### config.mk
export PLATFORM = asap7
export DESIGN_NAME = pipe_stage_skid
export DESIGN_NICKNAME = d
export VERILOG_FILES = /design/src/rtl/pipe_stage_skid.sv
export SDC_FILE = /design/constraint.sdc
export NUM_CORES = 1
export LEC_CHECK = 0
export BUFFER_PORTS_ARGS = -buffer_cell BUFx2_ASAP7_75t_R
export CORE_MARGIN = 1.2
export CORE_UTILIZATION = 55
export CORNER = BC
export CTS_CLUSTER_DIAMETER = 50
export DETAILED_ROUTE_END_ITERATION = 10
export PLACE_DENSITY = 0.84
export SYNTH_ARGS = -nofsm -noshare
export SYNTH_HDL_FRONTEND = slang
export SYNTH_SLANG_ARGS = --single-unit
### constraint.sdc
# times in ps, capacitances in fF
create_clock -name clk_i -period 225 [get_ports clk_i]
set_clock_uncertainty 5 [all_clocks]
set_input_delay 45 -clock clk_i [delete_from_list [all_inputs] [get_ports clk_i]]
set_output_delay 45 -clock clk_i [all_outputs]
set_load 5 [all_outputs]
### src/rtl/pipe_stage_skid.sv
// Elastic pipeline-stage register with valid/ready handshake,
// flush (bubble insertion) and an optional 2-entry skid buffer.
//
// Ports:
//   clk_i    rising-edge clock
//   start_i  asynchronous active-low reset
//   valid_i  upstream entry valid
//   ready_o  stage can accept (registered when SKID=1)
//   data_i   upstream payload
//   ctrl_i   upstream control bundle
//   flush_i  synchronous kill of held entries and this cycle's input
//   valid_o  downstream entry valid
//   ready_i  downstream accepts
//   data_o   head-entry payload
//   ctrl_o   head-entry control, zero whenever valid_o=0
//   count_o  entries held (0..2)
module pipe_stage_skid #(
    parameter int DATA_W     = 32,
    parameter int CTRL_W     = 12,
    parameter int SKID       = 1,
    parameter int CLEAR_DATA = 0
) (
    input  logic              clk_i,
    input  logic              start_i,
    input  logic              valid_i,
    output logic              ready_o,
    input  logic [DATA_W-1:0] data_i,
    input  logic [CTRL_W-1:0] ctrl_i,
    input  logic              flush_i,
    output logic              valid_o,
    input  logic              ready_i,
    output logic [DATA_W-1:0] data_o,
    output logic [CTRL_W-1:0] ctrl_o,
    output logic [1:0]        count_o
);

    typedef enum logic [1:0] {
        S_EMPTY = 2'd0,
        S_FULL1 = 2'd1,
        S_FULL2 = 2'd2
    } state_t;

    state_t            r_state;
    state_t            w_state_nxt;
    logic [1:0]        r_count;
    logic [1:0]        w_count_nxt;

    logic [DATA_W-1:0] r_main_data;
    logic [CTRL_W-1:0] r_main_ctrl;
    logic [DATA_W-1:0] r_skid_data;
    logic [CTRL_W-1:0] r_skid_ctrl;

    logic              w_valid;
    logic              w_ready;
    logic              w_acc;
    logic              w_deq;
    logic              w_ld_main_in;
    logic              w_ld_main_skid;
    logic              w_ld_skid;

    assign w_valid = (r_state != S_EMPTY);

    // With a skid entry the ready depends only on state, so it
    // never has a combinational path from ready_i.
    generate
        if (SKID != 0) begin : g_skid
            assign w_ready = (r_state != S_FULL2);
        end else begin : g_noskid
            assign w_ready = ~w_valid | ready_i;
        end
    endgenerate

    assign w_acc = valid_i & w_ready;
    assign w_deq = w_valid & ready_i;

    always_comb begin
        w_state_nxt    = r_state;
        w_ld_main_in   = 1'b0;
        w_ld_main_skid = 1'b0;
        w_ld_skid      = 1'b0;
        if (flush_i) begin
            w_state_nxt = S_EMPTY;
        end else begin
            unique case (r_state)
                S_EMPTY: begin
                    if (w_acc) begin
                        w_ld_main_in = 1'b1;
                        w_state_nxt  = S_FULL1;
                    end
                end
                S_FULL1: begin
                    if (w_acc && w_deq) begin
                        w_ld_main_in = 1'b1;
                    end else if (w_acc) begin
                        // unreachable without a skid entry:
                        // acc in FULL1 implies ready_i there
                        if (SKID != 0) begin
                            w_ld_skid   = 1'b1;
                            w_state_nxt = S_FULL2;
                        end
                    end else if (w_deq) begin
                        w_state_nxt = S_EMPTY;
                    end
                end
                S_FULL2: begin
                    if (w_deq) begin
                        w_ld_main_skid = 1'b1;
                        w_state_nxt    = S_FULL1;
                    end
                end
                default: begin
                    w_state_nxt = S_EMPTY;
                end
            endcase
        end
    end

    always_comb begin
        w_count_nxt = 2'd0;
        unique case (w_state_nxt)
            S_FULL1: w_count_nxt = 2'd1;
            S_FULL2: w_count_nxt = 2'd2;
            default: w_count_nxt = 2'd0;
        endcase
    end

    always_ff @(posedge clk_i or negedge start_i) begin
        if (!start_i) begin
            r_state <= S_EMPTY;
            r_count <= 2'd0;
        end else begin
            r_state <= w_state_nxt;
            r_count <= w_count_nxt;
        end
    end

    always_ff @(posedge clk_i or negedge start_i) begin
        if (!start_i) begin
            r_main_data <= '0;
            r_main_ctrl <= '0;
            r_skid_data <= '0;
            r_skid_ctrl <= '0;
        end else if (flush_i) begin
            if (CLEAR_DATA != 0) begin
                r_main_data <= '0;
                r_main_ctrl <= '0;
                r_skid_data <= '0;
                r_skid_ctrl <= '0;
            end
        end else begin
            if (w_ld_main_in) begin
                r_main_data <= data_i;
                r_main_ctrl <= ctrl_i;
            end else if (w_ld_main_skid) begin
                r_main_data <= r_skid_data;
                r_main_ctrl <= r_skid_ctrl;
            end
            if (w_ld_skid) begin
                r_skid_data <= data_i;
                r_skid_ctrl <= ctrl_i;
            end
        end
    end

    assign ready_o = w_ready;
    assign valid_o = w_valid;
    assign data_o  = r_main_data;
    // bubble: an unqualified consumer sees a NOP
    assign ctrl_o  = w_valid ? r_main_ctrl : '0;
    assign count_o = r_count;

endmodule
Word-level counts from Yosys, hierarchy flattened
Cells that the tools add are included.
{"block": "classes", "n_eq_ne": 5, "n_mux": 23, "bitwise": 3, "n_reduce_logical": 6}
{"operator": "32-bit two-way mux", "count": 2}
{"operator": "12-bit two-way mux", "count": 3}
{"operator": "2-bit two-way mux", "count": 6}
{"operator": "1-bit two-way mux", "count": 9}
{"operator": "2-bit one-hot mux with 3 select lines", "count": 1}
{"operator": "2-bit by 1-bit equality test with 1-bit output (second input constant)", "count": 2}
{"operator": "2-bit equality test (second input constant)", "count": 2}
{"operator": "2-bit one-hot mux with 2 select lines", "count": 1}
{"operator": "2-bit AND reduction", "count": 2}
{"operator": "2-bit nonzero test", "count": 2}
{"operator": "1-bit AND", "count": 2}
{"operator": "2-bit logical NOT", "count": 1}
{"operator": "2-bit != test (second input constant)", "count": 1}
{"operator": "1-bit one-hot mux with 2 select lines", "count": 1}
{"operator": "1-bit logical AND", "count": 1}
{"operator": "1-bit NOT", "count": 1}
{"block": "totals", "word_cells": 43, "register_bits": 92, "out_inout_bits": 48, "inputBits": 49}

Logic depth before layout (Yosys ltp)
Gate-level depths: netlist of run 1.
{"block": "logic_depth", "ltp_word": 9, "depth_mapped": 7, "ltp_nobuf": 4}

Worst setup path before layout of run 1
No wires, ideal clock.
{"block": "synth_path", "kind": "reg-to-output", "start": "reg count_o[0] (netlist name)", "end": "out ctrl_o[10]", "setup_slack_ps": 43.8, "arrival_time_ps": 131.2, "t_required_ps": 175.0, "stages_incl_launch_ff": 5, "path_buffers": 2, "path_cell_list": "DFFASRHQNx1 > BUFx6f > AND2x2 > BUFx2 > NOR2x1"}
{"item": "to (decl)", "line": "33", "rtl": "output logic [CTRL_W-1:0] ctrl_o,"}

==> metrics.txt, run 1 <==
GP Congestion=0.547; power density cells=21,700 nW/um^2; Max FO, Critical Path=6; flip-flop and latch count after synthesis=90; flip-flop and latch area=34.1 um^2; final worst path period share=100%; cell accounting for the most synthesized area=DFFASRHQNx1; wl on M2=410 um; gr ovfl total=0; Fillers=503; Clock H-tree levels=3; setup repair after global routing missed its margin=true; sum of M4 wire segment lengths after detailed routing=160 um; final number of max-transition violations=0; unique cell type count in the Yosys netlist=23; biggest area contributors in the synthesized netlist=DFFASRHQNx1, NOR2x1, AO221x1, AO21x1, INVx1; count of input and output buffers=96; worst hold margin=3.61 ps; total setup violations reported at the end of the flow=1; Total Routed Length=1240 um; Final Net Count=648; capture instance of the worst register-to-register path=data_o[26]; Post-route DRC=0; non-filler instance count after layout=680; DR WL/cell=1.82 um; cell depth of the worst min-delay path=2; layout overhead on the synthesized area=27.3%; layout cell share with drive strength beyond 1=28.8%; number of global-route vias before repair=4,018; worst path setup slack after routing=-0.427 ps; yosys warns=1; area share of the largest cell type after synthesis=56.4%; Lkg Pwr=31.5 nW; Slowest cell on crit path=DFFASRHQNx1; number of placement rows=38; pin count of the biggest net entering global routing=45; sequential area share after synthesis=56.4%; Clk Latency, worst-skew pair=48 ps; type of the worst min-delay path=input pin to flip-flop; worst reg2reg path depth=5; origin of the worst min-delay path=data_i[17]; number of buffers and inverters on the critical path=2; Clock Pin Slew Worst Setup and Hold Paths=30 ps; number of DRC violations after detailed-routing iteration 0=230; predominant post-synthesis flop cell=DFFASRHQNx1; arrival time of data at the critical path endpoint=175 ps; Pre-antenna DRT Iters=4; MaxCap Viol Count=0; wire length of the first global-routing pass=1930 um; critical path, cell by cell=INVx1 > NAND2x1 > BUFx2; routed via count=4,468; kind of cell with the highest combined delay on the critical path=flip-flops; worst relative slew slack=75.0%; source of the worst register-to-register timing path=count_o[0]; placed cell count=622; maximum clock frequency=4440 MHz; violated checks=setup timing; Antenna diodes=0; area of the multi-input gates=21.5 um^2; transition time at the pin with the least slew margin=80.0 ps; total length of routed M3 wires=614 um; TritonCTS clock tree=done; number of top-level pins=97; largest incremental delay on the critical path=58 ps; core area=107 um^2; cell area after synthesis=60.5 um^2; antenna viol nets, final=0; hold-critical path endpoint=r_skid_data[17]; clk buf depth=2; fraction of registers with async set/reset=100%; leading cell types in the layout, fill and taps excluded=BUFx2, NOR2x1, DFFASRHQNx1, TIEHIx1, AO21x1; shortest period the worst path allows=225 ps; HPWL after DPL=865 um; overall fraction of global-route tracks in use=8.97%; total negative slack for setup checks=-0.427 ps; highest ir drop seen on vdd=8.05 mV; Die Span X=12.9 um; vertical die dimension=12.9 um; cell area after layout=77.0 um^2; CTS Root Cell=BUFx2; Sink Count=90; Final Hold Fails=0; slack of the worst reg-to-reg path=11 ps; number of cells produced by synthesis=377; Die Footprint=166 um^2; total placed instance area=72.1 um^2; average footprint of a synthesized cell=0.160 um^2; Crit Path Category=flip-flop to primary output; overall power of the completed layout=1.67 mW; CP Capture Type=primary output; vias per cell=6.57; initial standard-cell utilization of the core=56.5%; startpoint kind of the worst setup timing path=flip-flop; run status=finished, violations left; required time of the critical path=175 ps; most common cell after layout, fill and taps aside=BUFx2; clock buffers created by TritonCTS=9
## metal layers
metal | vias to the layer above | GRT usage (%) | share of wire (%)
M6 | 0 | 0 | 0
M3 | 387 | 17.6 | 50
M1 | 1609 | - | -
M4 | 57 | 3.35 | 13
M7 | - | 0 | 0
M5 | 0 | 3.22 | 4.0
M2 | 2415 | 20.1 | 33
## cells in the mapped netlist (all sizes together) (2+ instances only)
cell and number:
OR4 2, AND2 2, NOR2 98, AO21 47
OA21 3, OAI21 4, AO221 41, BUF 27
DFFASRHQN 90, INV 47, OR3 2, NAND2 7
AND5 3
## cell type report
type	count	share of cell area, %
flip-flops and latches	90	44.3
multi-input cells	212	27.9
repair buffers	149	15.0
tie cells	90	5.11
well taps	76	2.88
inverters	47	2.75
clock buffers	15	1.95
clock inverters	1	0.0947
## metrics by stage
stage	setup slack, ps	util [%]
floorplan	43.8	-
global placement	12.7	67.4
detailed placement	16.6	67.4
CTS	3.61	69.3
global route	-5.70	72.0
finish	-0.427	72.0
## logic make-up after synthesis
kind of cell           synth area share, %
AO/OA/AOI/OAI                         18.0
buffers and inverters                 8.17
flip-flops                            56.4
other                               0.0723
AND/OR/NAND/NOR                       17.4
## registers in the layout, summed over array words and instances (netlist names)
| register | cells |
|---|---|
| data_o | 32 |
| r_skid_data | 32 |
| r_main_ctrl | 12 |
| r_skid_ctrl | 12 |
| count_o | 2 |
## how the worst max path moves through the flow
stage	startpoint	end	slack (ps)	cells after the start
after floorplan	count_o[0]	ctrl_o[10]	44	4
after global placement	ready_i	r_main_ctrl[5]	13	5
after detailed placement	ready_i	data_o[26]	17	5
after CTS	count_o[1]	ready_o	4	3
after global routing	count_o[1]	ready_o	-6	3
final	count_o[1]	ready_o	-0.4	3
## repair_timing
| action | 4_1_cts | 5_1_grt |
|---|---|---|
| endpoints found under the setup margin | 14 | 14 |
| hold buffers | 1 | 38 |
| pin swaps | 0 | 1 |
| resized for setup | 1 | 11 |
| hold endpoints to repair | 20 | 41 |
| setup buffers | 3 | 0 |
## worst register-to-register path, stage delays in order (launching register included)
cell and delay (ps):
DFFASRHQNx1 55, BUFx3 22, INVx4 7, OR4x2 47, AND2x4 40, AO221x1 36
## report_power, final
group          switching, mW  leakage [nW]  internal, mW
clock network          0.198          1.14         0.147
logic                  0.265          20.0         0.236
registers              0.111          10.4         0.718
total                  0.573          31.5          1.10
Power figures use the tool's default switching activity.
==> run 2: changes to the inputs <==
--- a/config.mk
+++ b/config.mk
@@ -6,12 +6,12 @@
 export NUM_CORES = 1
 export LEC_CHECK = 0
 export BUFFER_PORTS_ARGS = -buffer_cell BUFx2_ASAP7_75t_R
-export CORE_MARGIN = 1.2
 export CORE_UTILIZATION = 55
 export CORNER = BC
 export CTS_CLUSTER_DIAMETER = 50
 export DETAILED_ROUTE_END_ITERATION = 10
 export PLACE_DENSITY = 0.84
+export RECOVER_POWER = 25
 export SYNTH_ARGS = -nofsm -noshare
 export SYNTH_HDL_FRONTEND = slang
 export SYNTH_SLANG_ARGS = --single-unit
==> metrics.txt, run 2 (synthesis gave the netlist of run 1 again) <==
run status=finished clean; Total Routed Length=1180 um (-4.3%); number of global-route vias before repair=3,994 (-0.60%); placed cell count=623 (+0.16%); non-filler instance count after layout=669 (-1.6%); Die Footprint=156 um^2 (-6.1%); slack of the worst reg-to-reg path=14 ps (+3 ps); type of the worst min-delay path=input pin to async pin; critical path, cell by cell=BUFx6f > BUFx4f > NAND2x2 > BUFx3; total placed instance area=72.1 um^2 (about the same); total negative slack for setup checks=0 ps (+0.427 ps); clock network fraction of design power=21.1% (+0.5 points); CTS Root Cell=BUFx2; worst reg2reg path depth=6 (+1); Sink Count=90 (unchanged); final number of max-transition violations=0 (unchanged); overall power of the completed layout=1.68 mW (+0.25%); Pre-antenna DRT Iters=4 (unchanged); most common cell after layout, fill and taps aside=BUFx2; worst hold margin=2.84 ps (-0.776 ps); count of input and output buffers=96 (unchanged); number of DRC violations after detailed-routing iteration 0=173 (-25%); TritonCTS clock tree=done; worst path setup slack after routing=8.59 ps (+9.01 ps); Crit Path Category=flip-flop to primary output; source of the worst register-to-register timing path=count_o[0]; final worst path period share=96.2% (-4.0 points); overall fraction of global-route tracks in use=9.17% (+0.20 points); final core utilization=71.3% (-0.68 points); start point of the critical path=count_o[0]; arrival time of data at the critical path endpoint=166 ps (-9 ps); Final Hold Fails=0 (unchanged); core area=107 um^2 (unchanged); initial standard-cell utilization of the core=56.5% (unchanged); Seq pwr share=49.3% (-0.2 points); HPWL after DPL=822 um (-5.0%); worst relative slew slack=61.6% (-13 points); net switching share of the total power=34.0% (-0.25 points); layout overhead on the synthesized area=26.1%; Die Span X=12.5 um (-3.1%); largest incremental delay on the critical path=54 ps (-3 ps); number of placement rows=38 (unchanged); vias per cell=6.48 (-1.4%); Clk Latency, worst-skew pair=47 ps (about the same); shortest period the worst path allows=216 ps (-9.01 ps); gr ovfl total=0 (unchanged); vertical die dimension=12.5 um (-3.1%); required time of the critical path=175 ps (about the same); total setup violations reported at the end of the flow=0 (-1); antenna viol nets, final=0 (unchanged); Lkg Pwr=31.1 nW (-1.2%); clock buffers created by TritonCTS=9 (unchanged); Clock Pin Slew Worst Setup and Hold Paths=29 ps (about the same); startpoint kind of the worst setup timing path=flip-flop; MaxCap Viol Count=0 (unchanged); pin count of the biggest net entering global routing=42 (-6.7%); highest ir drop seen on vdd=8.31 mV (+3.2%); Final Net Count=637 (-1.7%); Antenna diodes=0 (unchanged); transition time at the pin with the least slew margin=123 ps (+42.9 ps); layout cell share with drive strength beyond 1=27.8% (-0.98 points); cell area after layout=76.3 um^2 (-0.95%); wire length of the first global-routing pass=1840 um (-5.1%); leading cell types in the layout, fill and taps excluded=BUFx2, NOR2x1, DFFASRHQNx1, TIEHIx1, AO21x1; Clock H-tree levels=3 (unchanged); number of top-level pins=97 (unchanged); Sw Pwr=0.571 mW (-0.47%); power density cells=22,000 nW/um^2 (+1.2%); maximum clock frequency=4620 MHz (+4.2%); DR WL/cell=1.77 um (-2.7%); sum of M4 wire segment lengths after detailed routing=162 um (+1.3%); clk buf depth=2 (unchanged); Post-route DRC=0 (unchanged); GP Congestion=0.532 (-2.8%); capture instance of the worst register-to-register path=data_o[0]; total length of routed M3 wires=580 um (-5.5%); Max FO, Critical Path=7 (+1); Combinational Power Share=29.7% (-0.2 points); Slowest cell on crit path=DFFASRHQNx1; routed via count=4,333 (-3.0%); cell internal power dissipation=1.11 mW (+0.63%); Worst Setup Slack post-DPL=20.3 ps (+3.67 ps); wl on M2=384 um (-6.3%); CP Capture Type=primary output
-- run 2: cell types whose count changed in the layout (fill, tap and decap cells not counted), moves of 2 or more --
cell    before  now
BUFx12       0    3
BUFx2      136  131
BUFx3       18   10
BUFx8        4    0
INVx3        1    3
-- run 2: per-layer routing --
| metal | vias up | track usage, % | share of wire (%) |
|---|---|---|---|
| M7 | - | 0 | 0 |
| M6 | 0 | 0 | 0 |
| M5 | 0 | 3.41 | 4.7 |
| M4 | 65 | 2.93 | 14 |
| M3 | 349 | 18.0 | 49 |
| M2 | 2331 | 21.0 | 32 |
| M1 | 1588 | - | - |
-- run 2: worst max-delay path by stage --
| stage | end | depth (start not counted) |
|---|---|---|
| after floorplan | ctrl_o[10] | 4 |
| after global placement | data_o[18] | 5 |
| after detailed placement | data_o[18] | 5 |
| after CTS | ready_o | 3 |
| after global routing | ready_o | 4 |
| final | ready_o | 4 |
-- run 2: what timing repair did --
item / 4_1_cts / 5_1_grt
hold buffers: 0 / 25
hold endpoints to repair: 0 / 25
resized for setup: 4 / 5
cloned: 0 / 1
endpoints found under the setup margin: 14 / 14
pin swaps: 1 / 1
setup buffers: 1 / 3
-- run 2: critical path: cells and delay by family, from the launching register on --
family                 cells  cell delay, ps
buffers and inverters      3              55
AND/OR/NAND/NOR            1               9
flip-flops                 1              54
-- run 2: power groups by stage --
| stage | logic [mW] | clock network [mW] | registers, mW |
|---|---|---|---|
| finish | 0.498 | 0.354 | 0.827 |
| detailed placement | 0.479 | 0 | 0.843 |
| global placement | 0.471 | 0 | 0.840 |
| global route | 0.519 | 0.378 | 0.835 |
| CTS | 0.485 | 0.360 | 0.826 |
| floorplan | 0.371 | 0 | 0.831 |
-- run 2: cell type report --
cell class | instances | area, um^2
repair buffers | 137 | 10.5
tie cells | 90 | 3.94
inverters | 47 | 2.13
well taps | 76 | 2.22
flip-flops and latches | 90 | 34.1
multi-input cells | 213 | 21.7
clock buffers | 13 | 1.43
fillers | 517 | 30.7
clock inverters | 3 | 0.219
==> run 3: changes to the inputs <==
--- a/config.mk
+++ b/config.mk
@@ -10,6 +10,7 @@
 export CORNER = BC
 export CTS_CLUSTER_DIAMETER = 50
 export DETAILED_ROUTE_END_ITERATION = 10
+export HOLD_SLACK_MARGIN = 8.0
 export PLACE_DENSITY = 0.84
 export RECOVER_POWER = 25
 export SYNTH_ARGS = -nofsm -noshare
==> metrics.txt, run 3 (synthesis gave the netlist of run 1 again) <==
Clock H-tree levels=3 (unchanged); cell internal power dissipation=1.12 mW (+0.69%); Sw Pwr=0.576 mW (+0.85%); MaxCap Viol Count=0 (unchanged); overall fraction of global-route tracks in use=9.73% (+0.56 points); highest ir drop seen on vdd=8.53 mV (+2.7%); Final Net Count=658 (+3.3%); antenna viol nets, final=0 (unchanged); Total Routed Length=1230 um (+3.6%); hold-critical path endpoint=count_o[1]; Max FO, Critical Path=7 (unchanged); Final Hold Fails=0 (unchanged); Sink Count=90 (unchanged); number of DRC violations after detailed-routing iteration 0=204 (+18%); GP Congestion=0.532 (unchanged); clock buffers created by TritonCTS=9 (unchanged); capture instance of the worst register-to-register path=data_o[0]; net switching share of the total power=34.0% (+0.036 points); clock network fraction of design power=21.0% (about the same); layout overhead on the synthesized area=28.9%; Combinational Power Share=30.1% (+0.4 points); Seq pwr share=48.9% (-0.4 points); CP Capture Type=primary output; startpoint kind of the worst setup timing path=flip-flop; leading cell types in the layout, fill and taps excluded=BUFx2, NOR2x1, DFFASRHQNx1, TIEHIx1, AO21x1; placed cell count=623 (unchanged); gr ovfl total=0 (unchanged); Lkg Pwr=32.3 nW (+3.7%); most common cell after layout, fill and taps aside=BUFx2; final core utilization=72.9% (+1.5 points); vertical die dimension=12.5 um (unchanged); power density cells=21,700 nW/um^2 (-1.4%); number of top-level pins=97 (unchanged); routed via count=4,444 (+2.6%); pin count of the biggest net entering global routing=42 (unchanged); shortest period the worst path allows=221 ps (+4.69 ps); Post-route DRC=0 (unchanged); count of input and output buffers=96 (unchanged); DR WL/cell=1.78 um (+0.48%); CTS Root Cell=BUFx2; Antenna diodes=0 (unchanged); number of placement rows=38 (unchanged); flip-flop and latch area=34.1 um^2 (unchanged); vias per cell=6.44 (-0.56%); transition time at the pin with the least slew margin=109 ps (-14.4 ps); worst path setup slack after routing=3.89 ps (-4.69 ps); run status=finished clean; Worst Setup Slack post-DPL=20.3 ps (unchanged); final number of max-transition violations=0 (unchanged); total setup violations reported at the end of the flow=0 (unchanged); Die Span X=12.5 um (unchanged); layout cell share with drive strength beyond 1=30.3% (+2.5 points); Clock Pin Slew Worst Setup and Hold Paths=31 ps (about the same); wire length of the first global-routing pass=1950 um (+6.0%); Die Footprint=156 um^2 (unchanged); maximum clock frequency=4520 MHz (-2.1%); type of the worst min-delay path=input pin to flip-flop; worst relative slew slack=66.1% (+4.5 points); worst reg2reg path depth=5 (-1); initial standard-cell utilization of the core=56.5% (unchanged); Pre-antenna DRT Iters=5 (+1); arrival time of data at the critical path endpoint=171 ps (+5 ps); setup repair after global routing missed its margin=true; core area=107 um^2 (unchanged); number of global-route vias before repair=4,233 (+6.0%); clk buf depth=2 (unchanged); source of the worst register-to-register timing path=count_o[1]; Fillers=494 (-4.4%); cell depth of the worst min-delay path=3; HPWL after DPL=822 um (unchanged); slack of the worst reg-to-reg path=7 ps (-7 ps); area of the multi-input gates=21.7 um^2 (unchanged); origin of the worst min-delay path=ready_i; TritonCTS clock tree=done; required time of the critical path=175 ps (about the same); Clk Latency, worst-skew pair=48 ps (about the same); non-filler instance count after layout=690 (+3.1%); final worst path period share=98.3% (+2.1 points); Crit Path Category=flip-flop to primary output
run 3: changes by cell type in the layout (fill, tap and decap cells not counted), sizes merged:
| cell | before | now |
|---|---|---|
| BUF | 150 | 171 |
run 3: what timing repair did:
| action | in CTS | in global routing |
|---|---|---|
| gates cloned | 0 | 1 |
| endpoints found under the setup margin | 14 | 14 |
| pin swaps | 1 | 2 |
| resized for setup | 4 | 14 |
| hold endpoints to repair | 89 | 1 |
| setup buffers | 1 | 3 |
| hold buffers | 45 | 1 |
run 3: layout make-up:
class | instances | area share (%)
Sequential cell | 90 | 43.8
Timing Repair Buffer | 158 | 15.6
Clock buffer | 13 | 1.83
Multi-Input combinational cell | 213 | 27.8
Tie cell | 90 | 5.05
Clock inverter | 3 | 0.281
Tap cell | 76 | 2.84
Inverter | 47 | 2.75
run 3: routing by layer:
layer  GRT usage (%)  up-vias  part of all wire [%]  routed length [um]
M1                 -     1630                     -                   -
M2              21.4     2356                    31                 384
M3              20.1      395                    50                 616
M4              2.96       63                    14                 170
M5              3.52        0                   4.4                  54
M6                 0        0                     0                   0
M7                 0        -                     0                   0
run 3: stage by stage:
step	total power, mW	hold WS, ps	TNS, ps	cell area, um^2
after detailed placement	1.32	44.5	0	72.1
after CTS	1.69	8.62	-2.24	77.2
after global routing	1.74	11.2	-9.71	77.9
after floorplan	1.20	23.1	0	64.4
final	1.69	14.0	0	77.9
after global placement	1.31	44.4	0	72.1
run 3: worst max-delay path by stage:
stage               start         end  slack (ps)
2_1_floorplan  count_o[0]  ctrl_o[10]          44
3_3_place_gp      ready_i  data_o[18]          23
3_5_place_dp      ready_i  data_o[18]          20
4_1_cts        count_o[1]     ready_o          -2
5_1_grt        count_o[1]   ctrl_o[1]          -2
6_report       count_o[1]   ctrl_o[1]           4
run 3: power by group through the flow:
stage          Sequential [mW]  Combinational [mW]  Clock, mW
2_1_floorplan            0.831               0.371          0
3_3_place_gp             0.840               0.471          0
3_5_place_dp             0.843               0.479          0
4_1_cts                  0.826               0.502      0.360
5_1_grt                  0.836               0.530      0.378
6_report                 0.827               0.509      0.355
run 3: worst max-delay path: stages (launching register included):
cell         delay, ps
DFFASRHQNx1         63
AND2x6              31
NOR2x1              10
BUFx3               18
